[src/rtl/tinycpu_pkg.sv]
// Shared TinyCPU definitions: opcodes, IR field positions, sequencer states,
// decoded instruction classes and write-data select codes.
package tinycpu_pkg;

  // Opcode field values; the four ALU codes double as the ALU operation select
  localparam logic [2:0] OP_ADD  = 3'b000;
  localparam logic [2:0] OP_SUB  = 3'b001;
  localparam logic [2:0] OP_AND  = 3'b010;
  localparam logic [2:0] OP_OR   = 3'b011;
  localparam logic [2:0] OP_LDI  = 3'b100;
  localparam logic [2:0] OP_BZ   = 3'b101;
  localparam logic [2:0] OP_JMP  = 3'b110;
  localparam logic [2:0] OP_HALT = 3'b111;

  // Instruction byte layout: [7:5] op, [4:3] rd, [2:1] rs, [0] reserved
  localparam int IR_OP_HI = 7;
  localparam int IR_OP_LO = 5;
  localparam int IR_RD_HI = 4;
  localparam int IR_RD_LO = 3;
  localparam int IR_RS_HI = 2;
  localparam int IR_RS_LO = 1;
  localparam int IR_RSVD  = 0;

  // Register-file write-data select
  localparam logic WSEL_ALU = 1'b0;
  localparam logic WSEL_IMM = 1'b1;

  typedef enum logic [2:0] {
    S_IDLE      = 3'd0,
    S_FETCH     = 3'd1,
    S_DECODE    = 3'd2,
    S_FETCH_IMM = 3'd3,
    S_EXEC      = 3'd4,
    S_HALT      = 3'd5
  } state_e;

  typedef enum logic [2:0] {
    CLS_ALU  = 3'd0,
    CLS_LDI  = 3'd1,
    CLS_BZ   = 3'd2,
    CLS_JMP  = 3'd3,
    CLS_HALT = 3'd4
  } op_class_e;

  // Instructions carrying a second (immediate/target) byte
  function automatic logic needs_imm(input op_class_e cls);
    return (cls == CLS_LDI) || (cls == CLS_BZ) || (cls == CLS_JMP);
  endfunction

endpackage

[src/rtl/alu_seq_decode.sv]
// Combinational instruction decoder: IR -> op class, register addresses and
// ALU operation select.
module alu_seq_decode
  import tinycpu_pkg::*;
#(
  parameter int RA_W = 2
) (
  input  logic [7:0]      ir_i,
  output op_class_e       op_class_o,
  output logic [RA_W-1:0] rd_o,
  output logic [RA_W-1:0] rs_o,
  output logic [2:0]      alu_opcode_o
);

  logic [2:0] op_s;
  logic       unused_rsvd_s;

  assign op_s          = ir_i[IR_OP_HI:IR_OP_LO];
  assign rd_o          = RA_W'(ir_i[IR_RD_HI:IR_RD_LO]);
  assign rs_o          = RA_W'(ir_i[IR_RS_HI:IR_RS_LO]);
  // Reserved bit carries no meaning
  assign unused_rsvd_s = ir_i[IR_RSVD];

  // Classify the opcode and derive the ALU select (ADD for non-ALU ops)
  always_comb begin
    op_class_o   = CLS_HALT;
    alu_opcode_o = OP_ADD;
    case (op_s)
      OP_ADD, OP_SUB, OP_AND, OP_OR: op_class_o = CLS_ALU;
      OP_LDI:                        op_class_o = CLS_LDI;
      OP_BZ:                         op_class_o = CLS_BZ;
      OP_JMP:                        op_class_o = CLS_JMP;
      OP_HALT:                       op_class_o = CLS_HALT;
      default:                       op_class_o = CLS_HALT;
    endcase
    if (ir_i[IR_OP_HI] == 1'b0) begin
      alu_opcode_o = {1'b0, ir_i[IR_OP_HI-1:IR_OP_LO]};
    end else begin
      alu_opcode_o = OP_ADD;
    end
  end

endmodule

[src/rtl/alu_seq.sv]
// TinyCPU multi-cycle control sequencer: fetches 1/2-byte instructions over a
// req/ack port, drives ALU/register-file controls, owns PC and zero flag.
module alu_seq
  import tinycpu_pkg::*;
#(
  parameter int PC_W = 8,
  parameter int RA_W = 2
) (
  input  logic            clk,
  input  logic            rst,
  input  logic            start,
  output logic            imem_req,
  output logic [PC_W-1:0] imem_addr,
  input  logic            imem_ack,
  input  logic [7:0]      imem_data,
  output logic [2:0]      alu_opcode,
  input  logic            alu_zero,
  output logic [RA_W-1:0] rf_raddr_a,
  output logic [RA_W-1:0] rf_raddr_b,
  output logic [RA_W-1:0] rf_waddr,
  output logic            rf_we,
  output logic            rf_wsel,
  output logic [7:0]      imm_out,
  output logic            z_flag,
  output logic            busy,
  output logic            halted,
  output logic            retire
);

  state_e          state_q, state_d;
  logic [PC_W-1:0] pc_q, pc_d;
  logic [7:0]      ir_q, ir_d;
  logic [7:0]      imm_q, imm_d;
  logic            z_q, z_d;
  op_class_e       op_class_s;
  logic [RA_W-1:0] rd_s;
  logic [RA_W-1:0] rs_s;

  alu_seq_decode #(.RA_W(RA_W)) u_decode (
    .ir_i         (ir_q),
    .op_class_o   (op_class_s),
    .rd_o         (rd_s),
    .rs_o         (rs_s),
    .alu_opcode_o (alu_opcode)
  );

  assign rf_raddr_a = rd_s;
  assign rf_waddr   = rd_s;
  assign rf_raddr_b = rs_s;
  assign imem_addr  = pc_q;
  assign imm_out    = imm_q;
  assign z_flag     = z_q;
  assign busy       = (state_q != S_IDLE) && (state_q != S_HALT);
  assign halted     = (state_q == S_HALT);

  // Sequencer state and datapath registers; reset wins over any pending ack
  always_ff @(posedge clk) begin
    if (rst) begin
      state_q <= S_IDLE;
      pc_q    <= {PC_W{1'b0}};
      ir_q    <= 8'h00;
      imm_q   <= 8'h00;
      z_q     <= 1'b0;
    end else begin
      state_q <= state_d;
      pc_q    <= pc_d;
      ir_q    <= ir_d;
      imm_q   <= imm_d;
      z_q     <= z_d;
    end
  end

  // Next-state logic and state-decoded control outputs
  always_comb begin
    state_d  = state_q;
    pc_d     = pc_q;
    ir_d     = ir_q;
    imm_d    = imm_q;
    z_d      = z_q;
    imem_req = 1'b0;
    rf_we    = 1'b0;
    rf_wsel  = WSEL_ALU;
    retire   = 1'b0;
    case (state_q)
      S_IDLE: begin
        if (start) begin
          state_d = S_FETCH;
        end else begin
          state_d = S_IDLE;
        end
      end
      S_FETCH: begin
        imem_req = 1'b1;
        if (imem_ack) begin
          ir_d    = imem_data;
          pc_d    = pc_q + PC_W'(1);
          state_d = S_DECODE;
        end else begin
          state_d = S_FETCH;
        end
      end
      S_DECODE: begin
        if (op_class_s == CLS_ALU) begin
          state_d = S_EXEC;
        end else if (needs_imm(op_class_s)) begin
          state_d = S_FETCH_IMM;
        end else begin
          retire  = 1'b1;
          state_d = S_HALT;
        end
      end
      S_FETCH_IMM: begin
        imem_req = 1'b1;
        if (imem_ack) begin
          imm_d   = imem_data;
          pc_d    = pc_q + PC_W'(1);
          state_d = S_EXEC;
        end else begin
          state_d = S_FETCH_IMM;
        end
      end
      S_EXEC: begin
        retire  = 1'b1;
        state_d = S_FETCH;
        case (op_class_s)
          CLS_ALU: begin
            rf_we = 1'b1;
            z_d   = alu_zero;
          end
          CLS_LDI: begin
            rf_we   = 1'b1;
            rf_wsel = WSEL_IMM;
          end
          CLS_BZ: begin
            if (z_q) begin
              pc_d = PC_W'(imm_q);
            end else begin
              pc_d = pc_q;
            end
          end
          CLS_JMP: pc_d = PC_W'(imm_q);
          default: pc_d = pc_q;
        endcase
      end
      S_HALT:  state_d = S_HALT;
      default: state_d = S_IDLE;
    endcase
  end

endmodule

[config.mk]
export PLATFORM = asap7
export DESIGN_NAME = alu_seq
export DESIGN_NICKNAME = d
export VERILOG_FILES = /design/src/rtl/tinycpu_pkg.sv /design/src/rtl/alu_seq_decode.sv /design/src/rtl/alu_seq.sv
export SDC_FILE = /design/constraint.sdc
export NUM_CORES = 1
export LEC_CHECK = 0
export BUFFER_PORTS_ARGS = -buffer_cell BUFx4_ASAP7_75t_R
export CORE_UTILIZATION = 49
export CORNER = WC
export CTS_BUF_LIST = BUFx16f_ASAP7_75t_R
export DETAILED_ROUTE_END_ITERATION = 10
export PLACE_DENSITY = 0.74
export SLEW_MARGIN = 20
export SYNTH_ARGS = -nofsm -noshare
export SYNTH_HDL_FRONTEND = slang
export SYNTH_SLANG_ARGS = --single-unit
[constraint.sdc]
# times in ps, capacitances in fF
create_clock -name clk -period 755 [get_ports clk]
set_clock_uncertainty 15 [all_clocks]
set_input_delay 188.75 -clock clk [delete_from_list [all_inputs] [get_ports clk]]
set_output_delay 188.75 -clock clk [all_outputs]
set_load 5 [all_outputs]
## After elaboration in Yosys (flattened, before gate mapping)

Memory sizes are Yosys's and may differ from the RTL's. A register that Yosys moved wholly into a read port is not among the register bits.
Cells that the tools add are included.

| operators by class | value |
|---|---|
| muxes and demuxes | 21 |
| eq/ne operators | 12 |
| add/sub/neg operators | 1 |
| reductions and logical operators | 13 |

Operators by type and width:

| cell | number |
|---|---|
| $pmux 8 s2 | 2 |
| $pmux 3 s6 | 1 |
| $mux 8 | 2 |
| $mux 3 | 5 |
| $eq 3x2->1 const B | 4 |
| $ne 3x3->1 const B | 3 |
| $add 8x1->8 const B | 1 |
| $mux 1 | 8 |
| $eq 3x1->1 const B | 2 |
| $eq 3x3->1 const B | 2 |
| $logic_not 3->1 | 2 |
| $reduce_and 2->1 | 3 |
| $mux 2 | 2 |
| $reduce_and 4->1 | 1 |
| $reduce_or 2->1 | 2 |
| $reduce_bool 3->1 | 1 |
| $logic_or 1x1->1 | 2 |
| $ne 2x1->1 const B | 1 |
| $pmux 1 s2 | 1 |
| $reduce_bool 2->1 | 1 |
| $logic_and 1x1->1 | 1 |

| word-level totals | value |
|---|---|
| memories kept | 1 |
| input port bits | 13 |
| register bits after elaboration | 28 |
| ROM bits | 24 |
| logic and storage cells | 53 |
| output and inout bits | 32 |

Memories:

| memory | words | bits a word | rd ports | clocked after Yosys merged registers in | wr ports | RTL line | text |
|---|---|---|---|---|---|---|---|
| (no name shown) | 8 | 3 | 1 | 1 | 0 | alu_seq_decode.sv:28 | `case (op_s)` |

## Longest topological paths before layout

Gate-level depths: netlist (run 1).

| logic depth | value |
|---|---|
| word-level depth | 6 |
| mapped depth | 9 |
| depth with buffers taken out | 6 |

## Cells and area by module

Synthesis (run 1) repeated with hierarchy kept, for this count alone.

| unflattened totals | value |
|---|---|
| cell total of the unflattened synthesis | 215 |
| area, all modules | 24.509 sq um |

By module, submodules not included:

| module | instances | cells an instance | sequential area each (sq um) | area each (sq um) |
|---|---|---|---|---|
| alu_seq | 1 | 202 | 8.165 | 23.386 |
| alu_seq_decode | 1 | 13 | 0.000 | 1.123 |

## Least setup slack after synthesis (run 1)

No wires, ideal clock.

| timing | value |
|---|---|
| path type | register -> output |
| start point | register state_q[0] |
| end point | output busy |
| data arrival time | 333.5 ps |
| required time | 551.2 ps |
| slack | 217.7 ps |
| stages on the path, launching flop included | 6 |
| buffers on the path | 1 |
| cells stage by stage | DFFHQNx1 INVx2 NAND2x2 INVx2 BUFx3 OR3x1 |

| between the ends | value |
|---|---|
| cells in the longest elaborated chain, start to end | 2 |
| elaborated cells between the ends (all ways) | 3 |
| classes of those cells | eq/ne (1); reduce/logical (2) |

RTL lines:

| element | RTL line | text |
|---|---|---|
| start: declaration | alu_seq.sv:30 | `state_e state_q, state_d;` |
| start signal: assignment | alu_seq.sv:65 | `state_q <= state_d;` |
| $ne 3x3->1 or $reduce_bool 3->1 (tied branches) | alu_seq.sv:53 | `assign busy = (state_q != S_IDLE) && (state_q != S_HALT);` |
| $logic_and 1x1->1 * | alu_seq.sv:53 |  |
| end: declaration | alu_seq.sv:25 | `output logic busy,` |

Mark *: on every way between the ends. The rest lies on a longest branch, timed or not.

## Final worst setup path (run 1)

Same ends and word-level chain as after synthesis.

==> impl_metrics.tcl, run 1 <==
set metrics [dict create \
    outcome "finished, final reports clean" \
    arrival_ps 423 \
    worst_slew_margin_rel 0.2942 \
    cts.sinks 30 \
    overflow 0 \
    worstReg2RegEnd "imem_addr[0]" \
    grt_pass1_vias 1688 \
    p_sw_frac 0.2470 \
    rrSetupSlack_ps 304 \
    yosys_warnings 1 \
    reg2reg_from "state_q[0]" \
    synth_top_area_frac 0.3421 \
    drtIter0Drc 21 \
    drv_cap 0 \
    place_inst 279 \
    pre_cts_ws_ps 192.2 \
    rows 26 \
    cts_inserted_buffers 5 \
    synth.area.top_cells "DFFHQNx1 (34%), OA211x2 (7.8%), AO21x1 (6.2%)" \
    postSynthAreaPerCell_um2 0.1157 \
    clk_pin_slew_worst_paths_ps 14 \
    fin_crit_sh 0.8299 \
    ys_seq_area_frac 0.3421 \
    synth_cell_types 32 \
    synth_area_leader_cell "DFFHQNx1" \
    fill_cells 284 \
    cts_max_level 2 \
    gp_congestion 0.5297 \
    period_needed_ps 626.5 \
    dp_hpwl_um 350.1 \
    rsz0062_at_grt "false" \
    dr.pass1.iters 2 \
    path_class "reg -> out" \
    combPwrFrac 0.166 \
    synth-async-reset-ratio 0 \
    final.setup.tns_ps 0 \
    ir_drop_mv 1.609 \
    synth_nets 234 \
    p_sw_uw 27.87 \
    setup.worst_path.end "busy" \
    insertion_delay_ps 54 \
    r2r_cells 6 \
    final_antenna_net_count 0 \
    power_frac_seq 0.369 \
    io_pins 45 \
    finalHoldViolCount 0 \
    p_leak_uw 0.4666 \
    antenna_cells 0 \
    via_per_inst 6.385 \
    drc 0 \
    hp-class "reg -> reg" \
    routed_wl_um 464 \
    finalMaxSlewViolations 0 \
    hold_depth 2 \
    grt.total_usage 0.06804 \
    vias 1826 \
    finalSetupViolations 0 \
    cp-startpoint "state_q[0]" \
    tightestPinTransition_ps 225.8 \
    clkPwrFrac 0.465 \
    path_max_fanout 16 \
    grt_pass1_wl_um 755 \
    cts_tree "done" \
    synth_cells 221 \
    start_kind "flip-flop" \
    internal_power_uw 84.51 \
    drive_above_1_share 0.3974 \
    critPathCaptureType "primary output" \
    powerDensity_nw_per_um2 3768 \
    postCtsSetupBuffers 0 \
    final_util 0.5940 \
    wl_per_cell_um 1.622 \
    dieWidth_um 9.224 \
    fin_nets 247 \
    initial_utilization 0.5072 \
    netlist_area_um2 25.57 \
    die_height_um 9.224 \
    synth-seq-cells 30 \
    syn_to_final_growth_pct 17.11 \
    worst_slack_ps 128.5 \
    postCtsResizedCells 0 \
    final-instance-count-excl-fill 286 \
    cts_buffer_depth 2 \
    numPortBuffers 43 \
    synth_ff_type "DFFHQNx1" \
    grt_max_degree 27 \
    cts_root_buf "BUFx16f" \
    core_region_area_um2 50.42 \
    die_area_um2 85.08 \
    fmax_mhz 1596 \
    hold_buffers 0 \
    cp.required_ps 551 \
]
## critical path: stages (launching register included)
cell and delay (ps):
DFFHQNx1 111, INVx2 37, NAND2x2 47, INVx2 64, OR3x1 57, BUFx4 49
## final cells by class
| class | instances | area [µm²] | area share |
|---|---|---|---|
| multi-input cells | 117 | 11.87 | 0.3963 |
| flip-flops and latches | 30 | 8.748 | 0.2921 |
| repair buffers | 43 | 4.389 | 0.1465 |
| inverters | 36 | 1.648 | 0.05501 |
| clock buffers | 5 | 1.604 | 0.05355 |
| well taps | 52 | 1.516 | 0.05063 |
| clock inverters | 2 | 0.1312 | 0.004382 |
| tie cells | 1 | 0.04374 | 0.001461 |
## through the flow
stage	hold WS [ps]	power (µW)	cell area (µm²)
after floorplan	84.77	58.02	25.57
after global placement	89.44	61.09	28.21
after detailed placement	89.70	61.15	28.21
after CTS	90.03	113.1	29.95
after global routing	93.69	115.3	29.95
final	89.63	112.8	29.95
## metal layers
| metal | routed length, µm | vias to the layer above | GRT usage |
|---|---|---|---|
| M1 | - | 733 | - |
| M2 | 191 | 947 | 0.1471 |
| M3 | 215 | 117 | 0.1299 |
| M7 | 0 | - | 0 |
| M5 | 20 | 0 | 0.02434 |
| M6 | 0 | 0 | 0 |
| M4 | 36 | 29 | 0.03091 |
## placed cells by master (no fill, tap or decap)
master	instances
INVx3	2
TIELOx1	1
OR3x1	8
AND4x1	3
NAND3x1	1
DFFHQNx1	30
AND5x1	1
AOI21x1	2
AO32x1	6
NAND2x1	15
OA211x2	17
INVx1	32
OAI21x1	3
AND2x2	9
BUFx16f	5
BUFx4	43
NAND2x2	1
AOI22x1	2
OR4x1	5
OA21x2	4
XNOR2x2	2
AND3x2	2
NOR2x2	1
NOR2x1	8
AND3x1	5
XOR2x2	1
OR2x2	2
INVx2	4
AO21x1	18
AO221x1	1
## how the worst min path moves through the flow
stage / start / endpoint / slack, ps
after floorplan: state_q[2] / state_q[0] / 85
after global placement: imem_addr[7] / imem_addr[7] / 89
after detailed placement: imem_addr[7] / imem_addr[7] / 90
after CTS: imem_addr[7] / imem_addr[7] / 90
after global routing: imem_addr[7] / imem_addr[7] / 94
final: imem_addr[7] / imem_addr[7] / 90
## cell families after synthesis
kind of cell / Yosys count / synth area share
other: 1 / 0.001710
xor gates and xnor gates: 3 / 0.01881
DFF: 30 / 0.3421
AOI/OAI and AO/OA: 53 / 0.2223
buffers and inverters: 73 / 0.1921
and+or+nand+nor: 61 / 0.2229
## cell usage after synthesis (3+ instances only)
cell and count:
AND2x2 9, AND3x1 5, NOR2x1 8, BUFx3 16, AND4x1 3, OR3x1 8
NAND2x1 15, DFFHQNx1 30, INVx2 3, OR4x1 5, OA211x2 17, AO21x1 18
AO32x1 6, INVx1 32, OA21x2 4, BUFx2 18, OAI21x1 3
## power groups by stage
| stage | sequential [µW] | combinational [µW] | clock, µW |
|---|---|---|---|
| after floorplan | 42.1 | 15.9 | 0 |
| after global placement | 42.4 | 18.6 | 0 |
| after detailed placement | 42.4 | 18.7 | 0 |
| after CTS | 41.6 | 18.8 | 52.6 |
| after global routing | 41.7 | 19.5 | 54.0 |
| final | 41.6 | 18.8 | 52.5 |
## sequential cells by signal, indices dropped and copies added (netlist names)
name                 cells
imem_addr                8
imm_out                  8
ir_q                     7
state_q                  3
u_decode.op_class_o      3
z_flag                   1
Note: power is estimated with default switching activity, not from simulation.
==> run 2: changes to the inputs <==
--- a/config.mk
+++ b/config.mk
@@ -5,12 +5,13 @@
 export SDC_FILE = /design/constraint.sdc
 export NUM_CORES = 1
 export LEC_CHECK = 0
+export ABC_AREA = 1
 export BUFFER_PORTS_ARGS = -buffer_cell BUFx4_ASAP7_75t_R
 export CORE_UTILIZATION = 49
 export CORNER = WC
 export CTS_BUF_LIST = BUFx16f_ASAP7_75t_R
 export DETAILED_ROUTE_END_ITERATION = 10
-export PLACE_DENSITY = 0.74
+export PLACE_DENSITY = 0.77
 export SLEW_MARGIN = 20
 export SYNTH_ARGS = -nofsm -noshare
 export SYNTH_HDL_FRONTEND = slang
==> constraint.sdc (replaced) <==
# times in ps, capacitances in fF
create_clock -name clk -period 570 [get_ports clk]
set_clock_uncertainty 15 [all_clocks]
set_input_delay 142.5 -clock clk [delete_from_list [all_inputs] [get_ports clk]]
set_output_delay 142.5 -clock clk [all_outputs]
set_load 5 [all_outputs]
==> impl_metrics.tcl, run 2 <==
set metrics [dict create \
    fin_nets 263 \
    critPathCaptureType "primary output" \
    period_needed_ps 544.9 \
    cts.sinks 30 \
    synth_nets 241 \
    slowest_stage "DFFHQNx1" \
    drv_cap 0 \
    grt_max_degree 19 \
    arrival_ps 387 \
    drive_above_1_share 0.3520 \
    rows 26 \
    numPortBuffers 43 \
    tightestPinTransition_ps 211.6 \
    vias 1735 \
    synth_top_area_frac 0.3297 \
    wl_m3_um 201 \
    synth_ff_type "DFFHQNx1" \
    max_stage_delay_ps 109 \
    postSynthAreaPerCell_um2 0.1164 \
    syn_to_final_growth_pct 18.73 \
    io_pins 45 \
    synth_area_leader_cell "DFFHQNx1" \
    drtIter0Drc 14 \
    cts_tree "done" \
    die_height_um 9.358 \
    path_class "reg -> out" \
    synth-async-reset-ratio 0 \
    insertion_delay_ps 54 \
    grt_pass1_vias 1677 \
    grt.total_usage 0.06564 \
    crit_path_cell_trace "INVx4 -> NAND2x2 -> NOR2x1 -> AND3x1 -> AND2x2 -> BUFx4" \
    finalMaxSlewViolations 0 \
    hold_ws_ps 86.29 \
    wl_m2_um 174 \
    synthTopCellsByCount "INVx1 (37), DFFHQNx1 (30), NAND2x1 (29), BUFx2 (21), NOR2x1 (19)" \
    dieWidth_um 9.358 \
    wl_m4_um 34 \
    via_per_inst 5.745 \
    cts_buffer_depth 2 \
    hold_buffers 0 \
    postCtsResizedCells 0 \
    synth_cells 228 \
    crit_buf_inv 2 \
    hp-class "reg -> reg" \
    overflow 0 \
    start_kind "flip-flop" \
    finalHoldViolCount 0 \
    cts_max_level 2 \
    antenna_cells 0 \
    netlist_area_um2 26.54 \
    p_leak_uw 0.4600 \
    path_max_fanout 4 \
    cp.required_ps 413 \
    ir_drop_mv 2.097 \
    final_antenna_net_count 0 \
    core_region_area_um2 51.18 \
    cts_inserted_buffers 5 \
    fin_crit_sh 0.9559 \
    synth_cell_types 27 \
    clk_pin_slew_worst_paths_ps 14 \
    ys_seq_area_frac 0.3297 \
    routed_wl_um 433 \
    rsz0062_at_grt "false" \
    initial_utilization 0.5185 \
    p_total_uw 153.9 \
    gp_congestion 0.5234 \
    dp_hpwl_um 334.1 \
    die_area_um2 87.57 \
    crit_family "simple AND/OR/NAND/NOR gates" \
    powerDensity_nw_per_um2 4886 \
    dr.pass1.iters 2 \
    cts_root_buf "BUFx16f" \
    drc 0 \
    wl_per_cell_um 1.434 \
    worst_slew_margin_rel 0.3388 \
    synth-seq-cells 30 \
    finalSetupViolations 0 \
    fmax_mhz 1835 \
    final.setup.tns_ps 0 \
    final_common_cell "BUFx4" \
    yosys_warnings 1 \
    most-common-layout-cells "BUFx4 (43), INVx1 (37), DFFHQNx1 (30), NAND2x1 (29), NOR2x1 (19)" \
    synth.area.top_cells "DFFHQNx1 (33%), NAND2x1 (9.6%), NOR2x1 (6.3%)" \
    yosysMostFrequentCell "INVx1" \
    postCtsSetupBuffers 0 \
    outcome "finished, final reports clean" \
    grt_pass1_wl_um 740 \
]
==> run 2: changes by cell type after synthesis, sizes merged, moves of 4 or more <==
cell	delta
AND2	-6
NOR2	+16
INV	+7
OR4	-5
AOI21	+9
BUF	-9
NAND2	+15
AO21	-5
OR3	-7
OA211	-4
AO32	-6
==> run 2: layout make-up <==
cell class | count | area [µm²]
tie cells | 1 | 0.04374
clock inverters | 2 | 0.1312
inverters | 43 | 1.997
well taps | 52 | 1.516
fillers | 284 | 19.67
clock buffers | 5 | 1.604
repair buffers | 43 | 4.389
multi-input cells | 126 | 13.08
flip-flops and latches | 30 | 8.748
==> run 2: through the flow <==
step / utilization / setup slack [ps] / std cells / cell area, µm²
after detailed placement: 0.5818 / 83.22 / 295 / 29.77
final: 0.6157 / 25.15 / 302 / 31.51
after global placement: 0.5818 / 91.38 / 295 / 29.77
after floorplan: - / 89.94 / 228 / 26.54
after CTS: 0.6157 / 24.63 / 302 / 31.51
after global routing: 0.6157 / 11.63 / 302 / 31.51
==> run 2: layer usage <==
metal | vias up | global-route usage | share of wire
M2 | 880 | 0.1445 | 0.40
M7 | - | 0 | 0
M6 | 0 | 0 | 0
M4 | 31 | 0.02579 | 0.079
M1 | 734 | - | -
M3 | 90 | 0.1220 | 0.46
M5 | 0 | 0.02937 | 0.048
==> run 2: worst min-delay path: stages, from the launching register on <==
cell      delay [ps]
DFFHQNx1          68
INVx1             20
AOI22x1           19
AOI21x1           14
==> run 2: path summary, 6_finish.rpt <==
| kind | endpoint | depth (start not counted) | startpoint | slack [ps] |
|---|---|---|---|---|
| worst max register to register | imem_addr[0] | 7 | state_q[2] | 120 |
| worst max-delay path | rf_wsel | 6 | state_q[2] | 25 |
| worst min-delay path | imem_addr[4] | 3 | imm_out[4] | 86 |
| worst min register to register | imem_addr[4] | 3 | imm_out[4] | 86 |
==> run 2: cells by family (layout without fill, tap and decap cells) <==
| kind of cell | count (synthesis) | count (layout) | share of synthesized area |
|---|---|---|---|
| buffers and inverters | 71 | 93 | 0.1758 |
| AO/OA/AOI/OAI | 51 | 51 | 0.2110 |
| other | 1 | 1 | 0.001648 |
| AND/OR/NAND/NOR | 73 | 73 | 0.2698 |
| flip-flops | 30 | 30 | 0.3297 |
| XOR/XNOR | 2 | 2 | 0.01209 |
==> run 2: power breakdown <==
group	total (µW)	switching, µW	internal [µW]
Sequential	55.4	1.95	53.4
Clock	69.3	21.2	48.0
Combinational	29.2	17.4	11.5
Total	154	40.5	113
==> run 3: changes to the inputs <==
--- a/config.mk
+++ b/config.mk
@@ -7,11 +7,13 @@
 export LEC_CHECK = 0
 export ABC_AREA = 1
 export BUFFER_PORTS_ARGS = -buffer_cell BUFx4_ASAP7_75t_R
-export CORE_UTILIZATION = 49
+export CORE_UTILIZATION = 50
 export CORNER = WC
 export CTS_BUF_LIST = BUFx16f_ASAP7_75t_R
+export CTS_CLUSTER_SIZE = 14
 export DETAILED_ROUTE_END_ITERATION = 10
-export PLACE_DENSITY = 0.77
+export PLACE_DENSITY = 0.78
+export SETUP_SLACK_MARGIN = 20.0
 export SLEW_MARGIN = 20
 export SYNTH_ARGS = -nofsm -noshare
 export SYNTH_HDL_FRONTEND = slang
==> impl_metrics.tcl, run 3 (synthesis results as in run 2) <==
set metrics [dict create \
    vias 1810 \
    finalMaxSlewViolations 0 \
    fin_nets 264 \
    crit_path_cell_trace "INVx4 -> NAND2x2 -> NOR2x1 -> AND3x1 -> AND2x2 -> BUFx4" \
    routed_wl_um 435 \
    overflow 0 \
    clk_pin_slew_worst_paths_ps 14 \
    cts_max_level 2 \
    m4_usage 0.02361 \
    slowest_stage "DFFHQNx1" \
    grt_pass1_wl_um 742 \
    gp_congestion 0.4927 \
    drv_cap 0 \
    final_common_cell "BUFx4" \
    die_area_um2 86.19 \
    grt_max_degree 19 \
    cts_tree "done" \
    p_leak_uw 0.4625 \
    postCtsResizedCells 0 \
    grt.total_usage 0.06604 \
    numPortBuffers 43 \
    cts_root_buf "BUFx16f" \
    period_needed_ps 534.3 \
    path_class "reg -> out" \
    crit_buf_inv 2 \
    wl_m2_um 176 \
    gr-max-usage-layer "M2" \
    wl_m4_um 36 \
    max_stage_delay_ps 101 \
    drtIter0Drc 32 \
    ir_drop_mv 1.573 \
    dieWidth_um 9.284 \
    place_inst 295 \
    m3_usage 0.1223 \
    arrival_ps 377 \
    finalHoldViolCount 0 \
    antenna_cells 0 \
    io_pins 45 \
    fill_cells 280 \
    cts_inserted_buffers 5 \
    dp_hpwl_um 339.2 \
    start_kind "flip-flop" \
    drive_above_1_share 0.3571 \
    worst_slack_ps 35.75 \
    cts.sinks 30 \
    pre_cts_ws_ps 85.82 \
    finalSetupViolations 0 \
    cts_buffer_depth 2 \
    tightestPinTransition_ps 212.1 \
    dr.pass1.iters 4 \
    syn_to_final_growth_pct 19.28 \
    crit_family "simple AND/OR/NAND/NOR gates" \
    final.setup.tns_ps 0 \
    hp-class "reg -> reg" \
    wl_per_cell_um 1.431 \
    worst_slew_margin_rel 0.3371 \
    wl_m3_um 201 \
    core_region_area_um2 50.80 \
    outcome "finished, final reports clean" \
    final_antenna_net_count 0 \
    final-instance-count-excl-fill 304 \
    initial_utilization 0.5224 \
    rsz0062_at_grt "false" \
    hold_ws_ps 86.96 \
    die_height_um 9.284 \
    rows 26 \
    most-common-layout-cells "BUFx4 (43), INVx1 (37), DFFHQNx1 (30), NAND2x1 (29), NOR2x1 (19)" \
    fin_crit_sh 0.9373 \
    drc 0 \
    grtUsagem2 0.1467 \
    cp.required_ps 413 \
    insertion_delay_ps 55 \
    fmax_mhz 1872 \
    via_per_inst 5.954 \
    critPathCaptureType "primary output" \
    grt_pass1_vias 1749 \
    powerDensity_nw_per_um2 4920 \
    path_max_fanout 4 \
]
-- run 3: area by class of cell --
cell class | count | area [µm²] | share of cell area
Inverter | 43 | 1.997 | 0.06310
Clock buffer | 5 | 1.604 | 0.05067
Sequential cell | 30 | 8.748 | 0.2764
Tie cell | 1 | 0.04374 | 0.001382
Clock inverter | 3 | 0.2041 | 0.006449
Tap cell | 52 | 1.516 | 0.04790
Multi-Input combinational cell | 126 | 13.08 | 0.4132
Timing Repair Buffer | 44 | 4.461 | 0.1409
-- run 3: worst paths after layout --
| kind | endpoint | depth (start not counted) | startpoint | slack, ps |
|---|---|---|---|---|
| setup / recovery | rf_wsel | 6 | state_q[2] | 36 |
| hold / removal | imem_addr[4] | 3 | imm_out[4] | 87 |
| hold reg to reg | imem_addr[4] | 3 | imm_out[4] | 87 |
| setup reg to reg | u_decode.op_class_o[2] | 7 | state_q[2] | 120 |
-- run 3: per-stage QoR --
stage / instance area [µm²] / util / power, µW
finish: 31.65 / 0.6231 / 155.7
global route: 31.65 / 0.6231 / 159.5
CTS: 31.58 / 0.6217 / 156.6
detailed placement: 29.77 / 0.5861 / 85.88
global placement: 29.77 / 0.5861 / 85.77
floorplan: 26.54 / - / 81.51
-- run 3: layer usage --
metal | vias to the layer above | part of all wire
M6 | 0 | 0
M1 | 737 | -
M5 | 0 | 0.048
M7 | - | 0
M4 | 31 | 0.083
M2 | 948 | 0.40
M3 | 94 | 0.46
-- run 3: worst min-delay path: stages (launching register included) --
cell	delay, ps
DFFHQNx1	69
INVx1	20
AOI22x1	19
AOI21x1	14
-- run 3: repair_timing --
action,in CTS,in global routing
hold buffers,0,0
setup buffers,0,1
endpoints found under the setup margin,0,1
-- run 3: power by group --
group	total [µW]	switching, µW	internal [µW]
combinational	29.4	17.5	11.5
clock	71.0	22.3	48.6
sequential	55.4	1.91	53.4
